$ cat config.mk
export PLATFORM = asap7
export DESIGN_NAME = seq_bitadd
export DESIGN_NICKNAME = d
export VERILOG_FILES = /design/src/rtl/seq_bitadd.sv
export SDC_FILE = /design/constraint.sdc
export NUM_CORES = 1
export LEC_CHECK = 0
export ABC_AREA = 0
export BUFFER_PORTS_ARGS = -buffer_cell BUFx2_ASAP7_75t_R
export CAP_MARGIN = 15
export CORE_ASPECT_RATIO = 0.7
export CORE_MARGIN = 1
export CORE_UTILIZATION = 45
export CORNER = TC
export CTS_CLUSTER_DIAMETER = 20
export CTS_CLUSTER_SIZE = 40
export DETAILED_ROUTE_END_ITERATION = 7
export MAX_ROUTING_LAYER = M5
export PLACE_DENSITY = 0.75
export SETUP_SLACK_MARGIN = 40.0
export SYNTH_ARGS = -nofsm -noshare
export SYNTH_HDL_FRONTEND = slang
export SYNTH_SLANG_ARGS = --single-unit
$ cat constraint.sdc
# times in ps, capacitances in fF
create_clock -name clk -period 675 [get_ports clk]
set_input_delay 168.75 -clock clk [delete_from_list [all_inputs] [get_ports clk]]
set_output_delay 168.75 -clock clk [all_outputs]
set_load 10 [all_outputs]
$ cat src/rtl/seq_bitadd.sv
// seq_bitadd: 64-bit signed adder that computes the sum SLICE bits per clock.
// Each operation captures a and b, walks N = 64/SLICE slices from the least
// significant upward while rippling a carry register, and then raises done for
// exactly one cycle. y, carry_out and overflow keep their values from DONE
// until the next accepted start.
module seq_bitadd #(
    parameter  int SLICE = 8,
    localparam int N     = 64 / SLICE
) (
    input  logic        clk,
    input  logic        rst,
    input  logic        start,
    input  logic [63:0] a,
    input  logic [63:0] b,
    output logic        busy,
    output logic        done,
    output logic [63:0] y,
    output logic        carry_out,
    output logic        overflow
);

    // The slice index needs at least one bit, even when N == 1.
    localparam int IW = (N > 1) ? $clog2(N) : 1;

    typedef enum logic [1:0] {
        IDLE = 2'd0,
        RUN  = 2'd1,
        DONE = 2'd2
    } state_t;

    state_t          state, state_nx;
    logic [63:0]     a_q, a_nx;
    logic [63:0]     b_q, b_nx;
    logic [63:0]     y_nx;
    logic            carry_q, carry_nx;
    logic [IW-1:0]   idx, idx_nx;
    logic            carry_out_nx;
    logic            overflow_nx;

    logic [5:0]       off;
    logic [SLICE-1:0] a_sl;
    logic [SLICE-1:0] b_sl;
    logic [SLICE:0]   slice_sum;
    logic             last;

    // Add the current slice of the captured operands plus the rippled carry.
    always_comb begin
        off       = 6'(int'(idx) * SLICE);
        a_sl      = a_q[off +: SLICE];
        b_sl      = b_q[off +: SLICE];
        slice_sum = {1'b0, a_sl} + {1'b0, b_sl} + (SLICE+1)'(carry_q);
        last      = (idx == IW'(N - 1));
    end

    // Next-state and next-datapath values; everything holds unless a state says otherwise.
    always_comb begin
        // NOTE: every variable gets its hold value before the case, so no path can leave one unassigned and infer a latch.
        state_nx     = state;
        a_nx         = a_q;
        b_nx         = b_q;
        y_nx         = y;
        carry_nx     = carry_q;
        idx_nx       = idx;
        carry_out_nx = carry_out;
        overflow_nx  = overflow;

        case (state)
            IDLE: begin
                if (start) begin
                    a_nx     = a;
                    b_nx     = b;
                    carry_nx = 1'b0;
                    idx_nx   = '0;
                    state_nx = RUN;
                end
            end

            RUN: begin
                // Only this slice of y changes; upper slices still show the previous result.
                y_nx[off +: SLICE] = slice_sum[SLICE-1:0];
                carry_nx           = slice_sum[SLICE];
                idx_nx             = idx + IW'(1);
                if (last) begin
                    carry_out_nx = slice_sum[SLICE];
                    // Signed overflow: operands agree in sign but the sum does not.
                    overflow_nx  = (a_q[63] == b_q[63]) && (y_nx[63] != a_q[63]);
                    state_nx     = DONE;
                end
            end

            DONE: begin
                state_nx = IDLE;
            end

            default: begin
                state_nx = IDLE;
            end
        endcase
    end

    // State and datapath registers with synchronous, active-high reset.
    always_ff @(posedge clk) begin
        // NOTE: clocked state uses non-blocking assignments so every register samples pre-edge values.
        if (rst) begin
            state     <= IDLE;
            // NOTE: the operand registers are plain flops, not a memory array, so clearing them in reset is safe.
            a_q       <= '0;
            b_q       <= '0;
            y         <= '0;
            carry_q   <= 1'b0;
            idx       <= '0;
            carry_out <= 1'b0;
            overflow  <= 1'b0;
        end else begin
            state     <= state_nx;
            a_q       <= a_nx;
            b_q       <= b_nx;
            y         <= y_nx;
            carry_q   <= carry_nx;
            idx       <= idx_nx;
            carry_out <= carry_out_nx;
            overflow  <= overflow_nx;
        end
    end

    // Status outputs decode directly from the state register.
    always_comb begin
        busy = (state == RUN) || (state == DONE);
        done = (state == DONE);
    end

endmodule

# == Word-level counts from Yosys, hierarchy flattened ==
# Cells that the tools add are included.
# classes
addsub,4
n_mul,0
n_div,0
n_lt_le_gt_ge,0
n_eq_ne,7
shift,4
mux,8
bitwise_logic,0
reduce_logical,8
# ops
operator,count
$shiftx 64x7->8,2
$bwmux 64,1
$shift 8x8->64 const A,1
$shiftx 8x8->64,1
$add 8x8->9,1
$add 9x1->9,1
$neg 6->8,1
$reduce_and 2->1,4
$pmux 3 s2,1
$mux 2,2
$ne 2x2->1 const B,2
$pmux 2 s2,1
$add 3x1->3 const B,1
$eq 3x3->1 const B,1
$mux 3,1
$eq 2x1->1 const B,1
$eq 2x2->1 const B,1
$logic_not 2->1,1
$pmux 1 s2,1
$reduce_bool 2->1,1
$eq 1x1->1,1
$logic_and 1x1->1,1
$logic_or 1x1->1,1
$mux 1,1
$ne 1x1->1,1
# word_totals
reg_bits,200
latch_bits,0
mem_bits_rw,0
romBits,0
inputBits,131
output_inout_bits,68
wordCells,39
memories,0

# == Longest topological paths before layout ==
# Gate-level depths: netlist (run 1).
# logic_depth
word_depth,7
ltp_mapped,17
ltp_nobuf,14

# == Least setup slack after synthesis (run 1) ==
# No wires, ideal clock.
# synth_timing
path_kind,register -> register
start,register idx[1]
end,register y[54]
setup_ps,21.1
t_arrival_ps,485.0
required_ps,653.9
setup_slack_ps,168.8
path_stages_with_launch,18
path_buffers,3
period_less_slack_ps,506.2
cell_sequence,DFFHQNx1 -> BUFx6f -> BUFx3 -> BUFx2 -> AND2x2 -> AO21x1 -> OA21x2 -> OA21x2 -> AO21x1 -> FAx1 -> FAx1 -> INVx1 -> MAJx2 -> MAJx2 -> MAJx2 -> MAJx2 -> XNOR2x2 -> AOI21x1
# synth_via
elab_chain_cells,5
word_cells_on_any_way,8
cone_classes,3 x add/sub; 4 x shift; 1 x mux
# synth_rtl
element,line,source
"start, declared",36,"logic [IW-1:0] idx, idx_nx;"
"start signal, assigned",120,idx <= idx_nx;
"$shiftx 64x7->8, on equally long branches","49, 50",
$add 8x8->9,51,"slice_sum = {1'b0, a_sl} + {1'b0, b_sl} + (SLICE+1)'(carry_q);"
$add 9x1->9,51,
$shiftx 8x8->64,80,y_nx[off +: SLICE] = slice_sum[SLICE-1:0];
$bwmux 64 *,80,
"end signal, assigned",118,y <= y_nx;
"end, declared",17,"output logic [63:0] y,"
# Every way passes the cells marked *; elsewhere a longest branch is shown, timed or not.
# A chain may end at the register's enable or synchronous reset.

# == Worst setup path after layout (run 1) ==
# layout_timing
start,register idx[1]
end,register y[46]
# Same word-level chain as after synthesis.

==> results.py, run 1 <==
metrics = {
    "yosys": {
        "yosysWarnings": 1,
        "synth_ff_type": "DFFHQNx1",
        "synth_cells": 1018,
        "syn_area_per_cell_um2": 0.134,
        "yosysUniqueCellTypes": 43,
        "seq_area_frac_synth": 0.428,
        "synth_area_um2": 136,
        "synth_nets": 1151,
        "ys_async_sr_fraction": 0,
        "ys_seq_elements": 200,
    },
    "layout": {
        "diodes": 0,
        "final_nets": 1291,
        "drive_gt1_frac": 0.476,
        "fin_util": 0.526,
        "fin_area_um2": 156,
        "areaGrowthSynthToFinish_pct": 14.6,
    },
    "timing": {
        "fin_crit_sh": 0.841,
        "worst_clock_skew_ps": 7.25,
        "hold_viol": 0,
        "finalSetupViolCount": 0,
        "relSlewSlack": 0.307,
        "fmax_ghz": 1.76,
        "rsz0062_at_grt": "no",
        "slew_violations": 0,
        "min_period_ps": 568,
        "max_slew.worst_pin.slew_ps": 222,
        "finalSetupTns_ps": 0,
    },
    "worst_setup_path": {
        "crit_required_ps": 748,
        "path_cells": "INVx3, NAND2x1, OA22x2, AO32x1, FAx1, FAx1, INVx1, MAJx2, MAJx2, MAJx2, MAJx2, XNOR2x2, AOI21x1",
        "reg2regPathDepth": 13,
        "crit_arrival_ps": 641,
        "slowest_delay_ps": 101,
        "start_kind": "register",
        "cp_common_cell": "MAJx2",
        "critPathKind": "register to register",
        "r2r_setup_slack_ps": 107,
        "cp_max_fo": 23,
        "endpoint_kind": "register",
        "crit_slowest_cell": "DFFHQNx2",
        "reg2reg_to": "y[46]",
        "r2r_start": "idx[1]",
    },
    "floorplan": {
        "core_area_um2": 297,
        "start_util": 0.459,
        "die_h_um": 16.6,
        "io_pins": 199,
        "dieWidth_um": 22.8,
        "die-area_um2": 377,
        "row_count": 53,
    },
    "clock_tree": {
        "htreeDepth": 4,
        "insertion_delay_ps": 89,
        "cts_made_buffers": 17,
        "clockRootBuffer": "BUFx4",
        "clk_pin_slew_ps": 24,
        "postCtsSetupBuffers": 0,
        "clkSinkCount": 200,
        "cts_hold_buf": 0,
        "clockBufferDepth": 2,
        "cts_tree": "done",
        "post_cts_resized": 0,
    },
    "route": {
        "drt-pass1-iter-count": 6,
        "drt_iter0_drc": 385,
        "drcViolationCount": 0,
        "wl_per_cell_um": 2.60,
        "num_vias": 9877,
        "vias_per_cell": 7.73,
        "drtAntennaViolNets": 0,
        "wirelength_mm": 3.33,
    },
    "outcome": {
        "outcome": "finished clean",
    },
    "placement": {
        "place_congestion": 0.698,
        "io_buffers": 198,
        "placed_area_um2": 148,
        "hpwl_mm": 2.43,
    },
    "hold_path": {
        "holdPathStages": 2,
        "hold_end": "y[22]",
        "holdCritPathClass": "register to register",
        "min-delay-start": "y[22]",
    },
    "run": {
        "drv_cap": 0,
    },
    "power": {
        "ir_drop_v": 0.00270,
        "totalPowerFinal_mw": 0.902,
        "powerDensity_nw_per_um2": 5790,
        "p_leak_nw": 141,
    },
    "grt": {
        "grt_pass1_wl_mm": 4.96,
        "grt-ovfl-total": 0,
        "grt_max_degree": 120,
        "grt_pass1_vias": 8874,
        "grtUsageTotal": 0.136,
    },
}
## cell usage after synthesis (4+ instances only)
cell type	instances	area, um2
XNOR2x2	9	1.44
BUFx2	79	5.76
AND2x2	39	3.41
INVx1	92	4.02
XOR2x2	4	0.642
BUFx3	7	0.612
AND3x1	7	0.612
DFFHQNx1	200	58.3
OA21x2	21	2.14
OA211x2	196	22.9
NAND2x1	191	16.7
AND4x1	5	0.510
OA22x2	8	1.17
AOI22x1	8	1.17
OR2x2	19	1.66
MAJx2	6	0.787
NOR2x1	8	0.700
OR3x1	20	1.75
AOI21x1	12	1.40
AO21x1	47	4.11
## worst max-delay path by stage
stage / startpoint / end / slack [ps] / depth (start not counted)
CTS: idx[1] / y[62] / 114 / 13
global route: idx[1] / y[54] / 91 / 13
floorplan: idx[1] / y[54] / 169 / 17
finish: idx[1] / y[46] / 107 / 13
detailed placement: idx[1] / y[54] / 113 / 13
global placement: idx[1] / y[54] / 121 / 13
## stage by stage
step / hold slack, ps / std cells / worst slack, ps
CTS: 66.2 / 1277 / 114
global route: 69.3 / 1277 / 90.6
finish: 66.0 / 1277 / 107
detailed placement: 66.0 / 1245 / 113
floorplan: 64.2 / 1018 / 169
global placement: 65.9 / 1245 / 121
## registers in the layout, summed over array words and instances, names as in the netlist
name and flops:
state 2, carry_q 1, b_q 64, y 64
a_q 64, overflow 1, carry_out 1, idx 3
## critical path: cells and delay by family, from the launching register on
kind	cells	cell delay (ps)
XOR/XNOR	1	52
flip-flops	1	101
AND/OR/NAND/NOR	1	51
buffers and inverters	2	75
adder cells (fa/ha/maj)	6	172
AO/OA/AOI/OAI	3	96
## area by class of cell
class,instances,area [um2]
fill,1538,141
multi-input combinational,636,66.9
sequential,200,58.3
timing repair buffer,209,15.9
clock buffer,22,5.32
inverter,94,4.18
tap,106,3.09
clock inverter,10,2.23
## kinds of logic after synthesis
logic type / Yosys count / share of synthesized area
adder cells (fa/ha/maj): 8 / 0.00878
buffers and inverters: 182 / 0.0803
AND/OR/NAND/NOR: 299 / 0.197
flip-flops: 200 / 0.428
XOR/XNOR: 13 / 0.0153
AO/OA/AOI/OAI: 316 / 0.270
## per-layer routing
layer / vias to the layer above / share of wire / wire (um) / track usage
M6: 0 / 0 / 0 / -
M2: 5243 / 0.43 / 1440 / 0.284
M4: 151 / 0.12 / 395 / 0.0359
M1: 3777 / - / - / -
M7: - / 0 / 0 / -
M3: 706 / 0.40 / 1340 / 0.167
M5: 0 / 0.046 / 152 / 0.0343
## cell usage in the layout (no fill, tap or decap), types with 4 or more instances in the layout
cell type / synthesis / routed
NOR2x1: 8 / 8
BUFx2: 79 / 198
XNOR2x2: 9 / 9
AND3x1: 7 / 7
AOI22x1: 8 / 8
OA21x2: 21 / 21
MAJx2: 6 / 6
NAND2x1: 191 / 191
OA211x2: 196 / 196
INVx1: 92 / 91
OA22x2: 8 / 8
XOR2x2: 4 / 4
AND2x2: 39 / 39
BUFx24: 0 / 5
AOI21x1: 12 / 12
OR3x1: 20 / 20
OR2x2: 19 / 19
AO21x1: 47 / 47
BUFx10: 0 / 18
BUFx3: 7 / 8
DFFHQNx1: 200 / 199
AND4x1: 5 / 5
## report_power, final
| group | total, mW | switching [mW] | internal, mW |
|---|---|---|---|
| Clock | 0.328 | 0.148 | 0.180 |
| Combinational | 0.177 | 0.0940 | 0.0834 |
| Sequential | 0.397 | 0.0192 | 0.378 |
Note: power is estimated with default switching activity, not from simulation.
==> run 2, diff against run 1 <==
--- a/config.mk
+++ b/config.mk
@@ -16,7 +16,7 @@
 export CTS_CLUSTER_SIZE = 40
 export DETAILED_ROUTE_END_ITERATION = 7
 export MAX_ROUTING_LAYER = M5
-export PLACE_DENSITY = 0.75
+export PLACE_DENSITY = 0.78
 export SETUP_SLACK_MARGIN = 40.0
 export SYNTH_ARGS = -nofsm -noshare
 export SYNTH_HDL_FRONTEND = slang
==> constraint.sdc (replaced) <==
# times in ps, capacitances in fF
create_clock -name clk -period 505 [get_ports clk]
set_input_delay 126.25 -clock clk [delete_from_list [all_inputs] [get_ports clk]]
set_output_delay 126.25 -clock clk [all_outputs]
set_load 10 [all_outputs]
==> run 2 against run 1 <==
Effect of this change:
- sequential share of layout area is 0.53 points lower
- worst hold slack better by 0.48 ps
- clock skew down 0.75 ps
- total power up 29%
- non-clock buffer count increased by 28
- global-route usage is 0.078 points lower
- core utilization increased by 0.77 points
- routed wire length decreased by 0.48%
- clock power is 18% higher
- via count rose by 1.9%
- critical path depth increased by 2
- largest power group unchanged
- highest routed layer unchanged
==> results.py, run 2 (synthesis gave the netlist of run 1 again) <==
metrics = {
    "outcome": {
        "outcome": "finished clean",
    },
    "route": {
        "drcViolationCount": 0,
        "drt-pass1-iter-count": 4,
        "wirelength_mm": 3.31,
        "num_vias": 10100,
        "drtAntennaViolNets": 0,
        "dr_wl_m3_mm": 1.31,
        "m4_length_um": 463,
        "wl_per_cell_um": 2.54,
        "top_layer": "M5",
        "vias_per_cell": 7.71,
        "m2_length_mm": 1.40,
        "drt_iter0_drc": 329,
    },
    "worst_setup_path": {
        "worst_path_dominant_cell_family": "adder cells",
        "crit_slowest_cell": "DFFHQNx2",
        "slowest_delay_ps": 62,
        "crit_required_ps": 576,
        "path_cells": "BUFx6f, BUFx6f, AND2x4, AO21x1, OA21x2, AO32x1, FAx1, FAx1, INVx1, MAJx2, MAJx2, MAJx2, MAJx2, XNOR2x2, AOI21x1",
        "reg2regPathDepth": 15,
        "r2r_setup_slack_ps": 25,
        "crit_start": "idx[1]",
        "crit_arrival_ps": 551,
        "start_kind": "register",
        "cp_max_fo": 8,
        "path_depth": 15,
        "crit_buf_inv": 3,
        "r2r_start": "idx[1]",
        "critPathKind": "register to register",
        "cp_common_cell": "MAJx2",
        "endpoint_kind": "register",
    },
    "floorplan": {
        "io_pins": 199,
        "dieWidth_um": 22.8,
        "row_count": 53,
        "start_util": 0.459,
        "core_area_um2": 297,
        "die-area_um2": 377,
        "die_h_um": 16.6,
    },
    "timing": {
        "timing.hold.ws_ps": 66.5,
        "slew_violations": 0,
        "rsz0062_at_grt": "yes",
        "hold_viol": 0,
        "max_slew.worst_pin.slew_ps": 242,
        "relSlewSlack": 0.244,
        "worst_clock_skew_ps": 6.50,
        "finalSetupViolCount": 0,
        "finalSetupTns_ps": 0,
        "fmax_ghz": 2.08,
        "min_period_ps": 480,
        "fin_crit_sh": 0.950,
    },
    "power": {
        "powerDensity_nw_per_um2": 7350,
        "p_leak_nw": 146,
        "totalPowerFinal_mw": 1.16,
        "ir_drop_v": 0.00459,
    },
    "clock_tree": {
        "clockBufferDepth": 2,
        "htreeDepth": 4,
        "insertion_delay_ps": 88,
        "cts_hold_buf": 0,
        "clkSinkCount": 200,
        "clockRootBuffer": "BUFx4",
        "cts_made_buffers": 17,
        "clk_pin_slew_ps": 19,
        "cts_tree": "done",
    },
    "hold_path": {
        "holdCritPathClass": "register to register",
        "holdPathStages": 2,
        "min-delay-start": "y[14]",
    },
    "layout": {
        "layout_common_cells": "DFFHQNx1 (198), BUFx2 (198), OA211x2 (196)",
        "diodes": 0,
        "fin_area_um2": 158,
        "areaGrowthSynthToFinish_pct": 16.2,
        "final_nets": 1319,
        "drive_gt1_frac": 0.492,
        "reg.largest.list": "a_q: 64 flops, b_q: 64 flops, y: 64 flops",
    },
    "placement": {
        "io_buffers": 198,
        "hpwl_mm": 2.45,
        "place_congestion": 0.674,
        "placed_area_um2": 149,
    },
    "grt": {
        "grt_pass1_wl_mm": 4.92,
        "grtUsageTotal": 0.135,
        "grt_pass1_vias": 8870,
        "grt_max_degree": 88,
        "grt-ovfl-total": 0,
    },
    "run": {
        "drv_cap": 0,
    },
}
run 2: metrics by stage:
stage                     std cells   util  worst slack, ps
final                          1305  0.533             25.3
after global routing           1305  0.533             16.1
after CTS                      1299  0.530             20.6
after detailed placement       1257  0.504             4.03
after global placement         1257  0.504             8.88
after floorplan                1018      -             18.0
run 2: layout make-up:
cell class,instances,area [um2]
Clock buffer,22,4.45
Sequential cell,200,58.3
Clock inverter,10,2.03
Inverter,94,4.23
Timing Repair Buffer,237,18.9
Fill cell,1456,138
Multi-Input combinational cell,636,67.2
Tap cell,106,3.09
run 2: power by group:
group / total, mW / switching [mW] / internal [mW]
clock: 0.386 / 0.189 / 0.197
sequential: 0.531 / 0.0254 / 0.505
combinational: 0.247 / 0.128 / 0.119
run 2: final timing paths:
| check | endpoint |
|---|---|
| setup / recovery | y[6] |
| hold / removal | y[14] |
| setup reg to reg | y[6] |
| hold reg to reg | y[14] |
run 2: layer usage:
metal  vias to the layer above  global-route usage
M6                           0                   -
M4                         138              0.0466
M2                        5343               0.281
M1                        3833                   -
M3                         746               0.162
M7                           -                   -
M5                           0              0.0302
run 2: timing repair:
item / in CTS / in global routing
setup buffers: 10 / 6
pin swaps: 11 / 7
endpoints found under the setup margin: 25 / 34
gates resized for setup: 12 / 9
run 2: worst register-to-register path, stage by stage, from the launching register on:
cell and delay, ps:
DFFHQNx2 62, BUFx6f 28, BUFx6f 20, AND2x4 17, AO21x1 21, OA21x2 23
AO32x1 34, FAx1 40, FAx1 28, INVx1 18, MAJx2 25, MAJx2 24
MAJx2 26, MAJx2 25, XNOR2x2 52, AOI21x1 19
==> run 3, diff against run 2 <==
--- a/config.mk
+++ b/config.mk
@@ -16,7 +16,7 @@
 export CTS_CLUSTER_SIZE = 40
 export DETAILED_ROUTE_END_ITERATION = 7
 export MAX_ROUTING_LAYER = M5
-export PLACE_DENSITY = 0.78
+export PLACE_DENSITY = 0.66
 export SETUP_SLACK_MARGIN = 40.0
 export SYNTH_ARGS = -nofsm -noshare
 export SYNTH_HDL_FRONTEND = slang
==> constraint.sdc (replaced) <==
# times in ps, capacitances in fF
create_clock -name clk -period 600 [get_ports clk]
set_input_delay 150 -clock clk [delete_from_list [all_inputs] [get_ports clk]]
set_output_delay 150 -clock clk [all_outputs]
set_load 10 [all_outputs]
==> run 3 against run 2 <==
Effect of this change:
- the flow now finishes with violations (max-slew violations)
- die area unchanged
- cell area decreased by 2.5%
- clock skew increased by 0.26 ps
- flip-flop and latch count unchanged
- worst setup slack improved by 48 ps
- register-to-register slack improved by 48 ps
- global-route usage about the same
- fmax decreased by 9.0%
- combinational power decreased by 19%
- sequential power decreased by 16%
- critical endpoint is now y[62]
- largest cell class unchanged
- highest routed layer unchanged
==> results.py, run 3 (synthesis gave the netlist of run 1 again) <==
metrics = {
    "hold_path": {
        "holdCritPathClass": "register to register",
    },
    "worst_setup_path": {
        "crit_slowest_cell": "DFFHQNx2",
        "path_cells": "BUFx6f, NAND2x1, BUFx3, OA22x2, AO32x1, FAx1, FAx1, INVx1, MAJx2, MAJx2, MAJx2, MAJx2, XNOR2x2, AOI21x1",
        "crit_required_ps": 673,
        "cp_max_fo": 54,
        "endpoint_kind": "register",
        "crit_arrival_ps": 600,
        "cp_common_cell": "MAJx2",
        "start_kind": "register",
        "slowest_delay_ps": 68,
        "r2r_setup_slack_ps": 73,
        "critPathKind": "register to register",
    },
    "timing": {
        "finalSetupViolCount": 0,
        "worst_clock_skew_ps": 6.75,
        "rsz0062_at_grt": "no",
        "slew_violations": 93,
        "min_period_ps": 527,
        "fmax_ghz": 1.90,
        "max_slew.worst_pin.slew_ps": 408,
        "hold_viol": 0,
        "fin_crit_sh": 0.878,
        "finalSetupTns_ps": 0,
        "timing.hold.ws_ps": 66.2,
        "relSlewSlack": -0.275,
    },
    "route": {
        "drcViolationCount": 0,
        "drt_iter0_drc": 354,
        "drt-pass1-iter-count": 4,
        "wl_per_cell_um": 2.58,
        "num_vias": 9956,
        "wirelength_mm": 3.30,
        "vias_per_cell": 7.80,
        "drtAntennaViolNets": 0,
    },
    "clock_tree": {
        "post_cts_resized": 0,
        "cts_hold_buf": 0,
        "cts_tree": "done",
        "clkSinkCount": 200,
        "insertion_delay_ps": 89,
        "htreeDepth": 4,
        "cts_made_buffers": 17,
        "clockBufferDepth": 2,
        "clk_pin_slew_ps": 20,
        "clockRootBuffer": "BUFx4",
        "postCtsSetupBuffers": 0,
    },
    "layout": {
        "final_nets": 1290,
        "layout_common_cells": "BUFx2 (199), DFFHQNx1 (198), OA211x2 (196)",
        "drive_gt1_frac": 0.476,
        "diodes": 0,
        "reg.largest.list": "a_q: 64 flops, b_q: 64 flops, y: 64 flops",
        "final_common_cell": "BUFx2",
        "areaGrowthSynthToFinish_pct": 13.3,
        "fillCellCount": 1578,
    },
    "floorplan": {
        "dieWidth_um": 22.8,
        "start_util": 0.459,
        "die-area_um2": 377,
        "io_pins": 199,
        "core_area_um2": 297,
        "row_count": 53,
        "die_h_um": 16.6,
    },
    "placement": {
        "hpwl_mm": 2.38,
        "place_congestion": 0.660,
        "io_buffers": 198,
    },
    "grt": {
        "grt_max_degree": 132,
        "grtUsageTotal": 0.135,
        "grt-ovfl-total": 0,
        "grt_pass1_vias": 8784,
        "grt_pass1_wl_mm": 4.90,
    },
    "outcome": {
        "violations": "max-slew violations",
        "outcome": "finished with violations",
    },
    "run": {
        "drv_cap": 0,
    },
    "power": {
        "p_leak_nw": 138,
        "ir_drop_v": 0.00255,
        "powerDensity_nw_per_um2": 6220,
    },
}
## run 3: cell types whose count changed in the layout (fill, tap and decap cells not counted), moves of 3 or more
| cell | delta |
|---|---|
| BUFx10 | -4 |
| BUFx4f | -3 |
| BUFx3 | -17 |
| AND2x2 | +3 |
| BUFx6f | -6 |
| AND2x4 | -3 |
## run 3: final cells by class
type	instances	area, um2	share of cell area
multi-input combinational	636	66.9	0.434
sequential	200	58.3	0.378
timing repair buffer	208	15.5	0.101
inverter	94	4.20	0.0272
clock buffer	21	4.11	0.0267
tap	106	3.09	0.0200
clock inverter	11	2.07	0.0134
## run 3: routing by layer
layer / vias to the layer above / routed length [um] / track usage
M7: - / 0 / -
M6: 0 / 0 / -
M5: 0 / 136 / 0.0302
M4: 149 / 342 / 0.0379
M3: 649 / 1290 / 0.161
M2: 5384 / 1530 / 0.290
M1: 3774 / - / -
## run 3: through the flow
step | instances | util | total power, mW | setup WS, ps | cell area, um2
after global placement | 1244 | 0.499 | 0.658 | 60.6 | 148
after global routing | 1276 | 0.520 | 0.983 | 51.2 | 154
after detailed placement | 1244 | 0.499 | 0.658 | 47.4 | 148
final | 1276 | 0.520 | 0.960 | 72.9 | 154
after floorplan | 1018 | - | 0.618 | 93.8 | 136
after CTS | 1276 | 0.520 | 0.961 | 46.8 | 154
## run 3: worst max-delay path: cells and delay by family, from the launching register on
family | cells | cell delay [ps]
adders and majority gates | 6 | 181
xor gates and xnor gates | 1 | 45
DFF | 1 | 68
AOI/OAI and AO/OA | 3 | 82
buffers and inverters | 3 | 97
and+or+nand+nor | 1 | 26
## run 3: final timing paths
path,from,end,cells past startpoint
max,idx[1],y[62],14
min,y[38],y[38],2
max reg2reg,idx[1],y[62],14
min reg2reg,y[38],y[38],2
## run 3: power breakdown
| group | switching [mW] | internal [mW] | total, mW |
|---|---|---|---|
| combinational | 0.106 | 0.0954 | 0.201 |
| clock | 0.159 | 0.153 | 0.313 |
| sequential | 0.0209 | 0.425 | 0.446 |
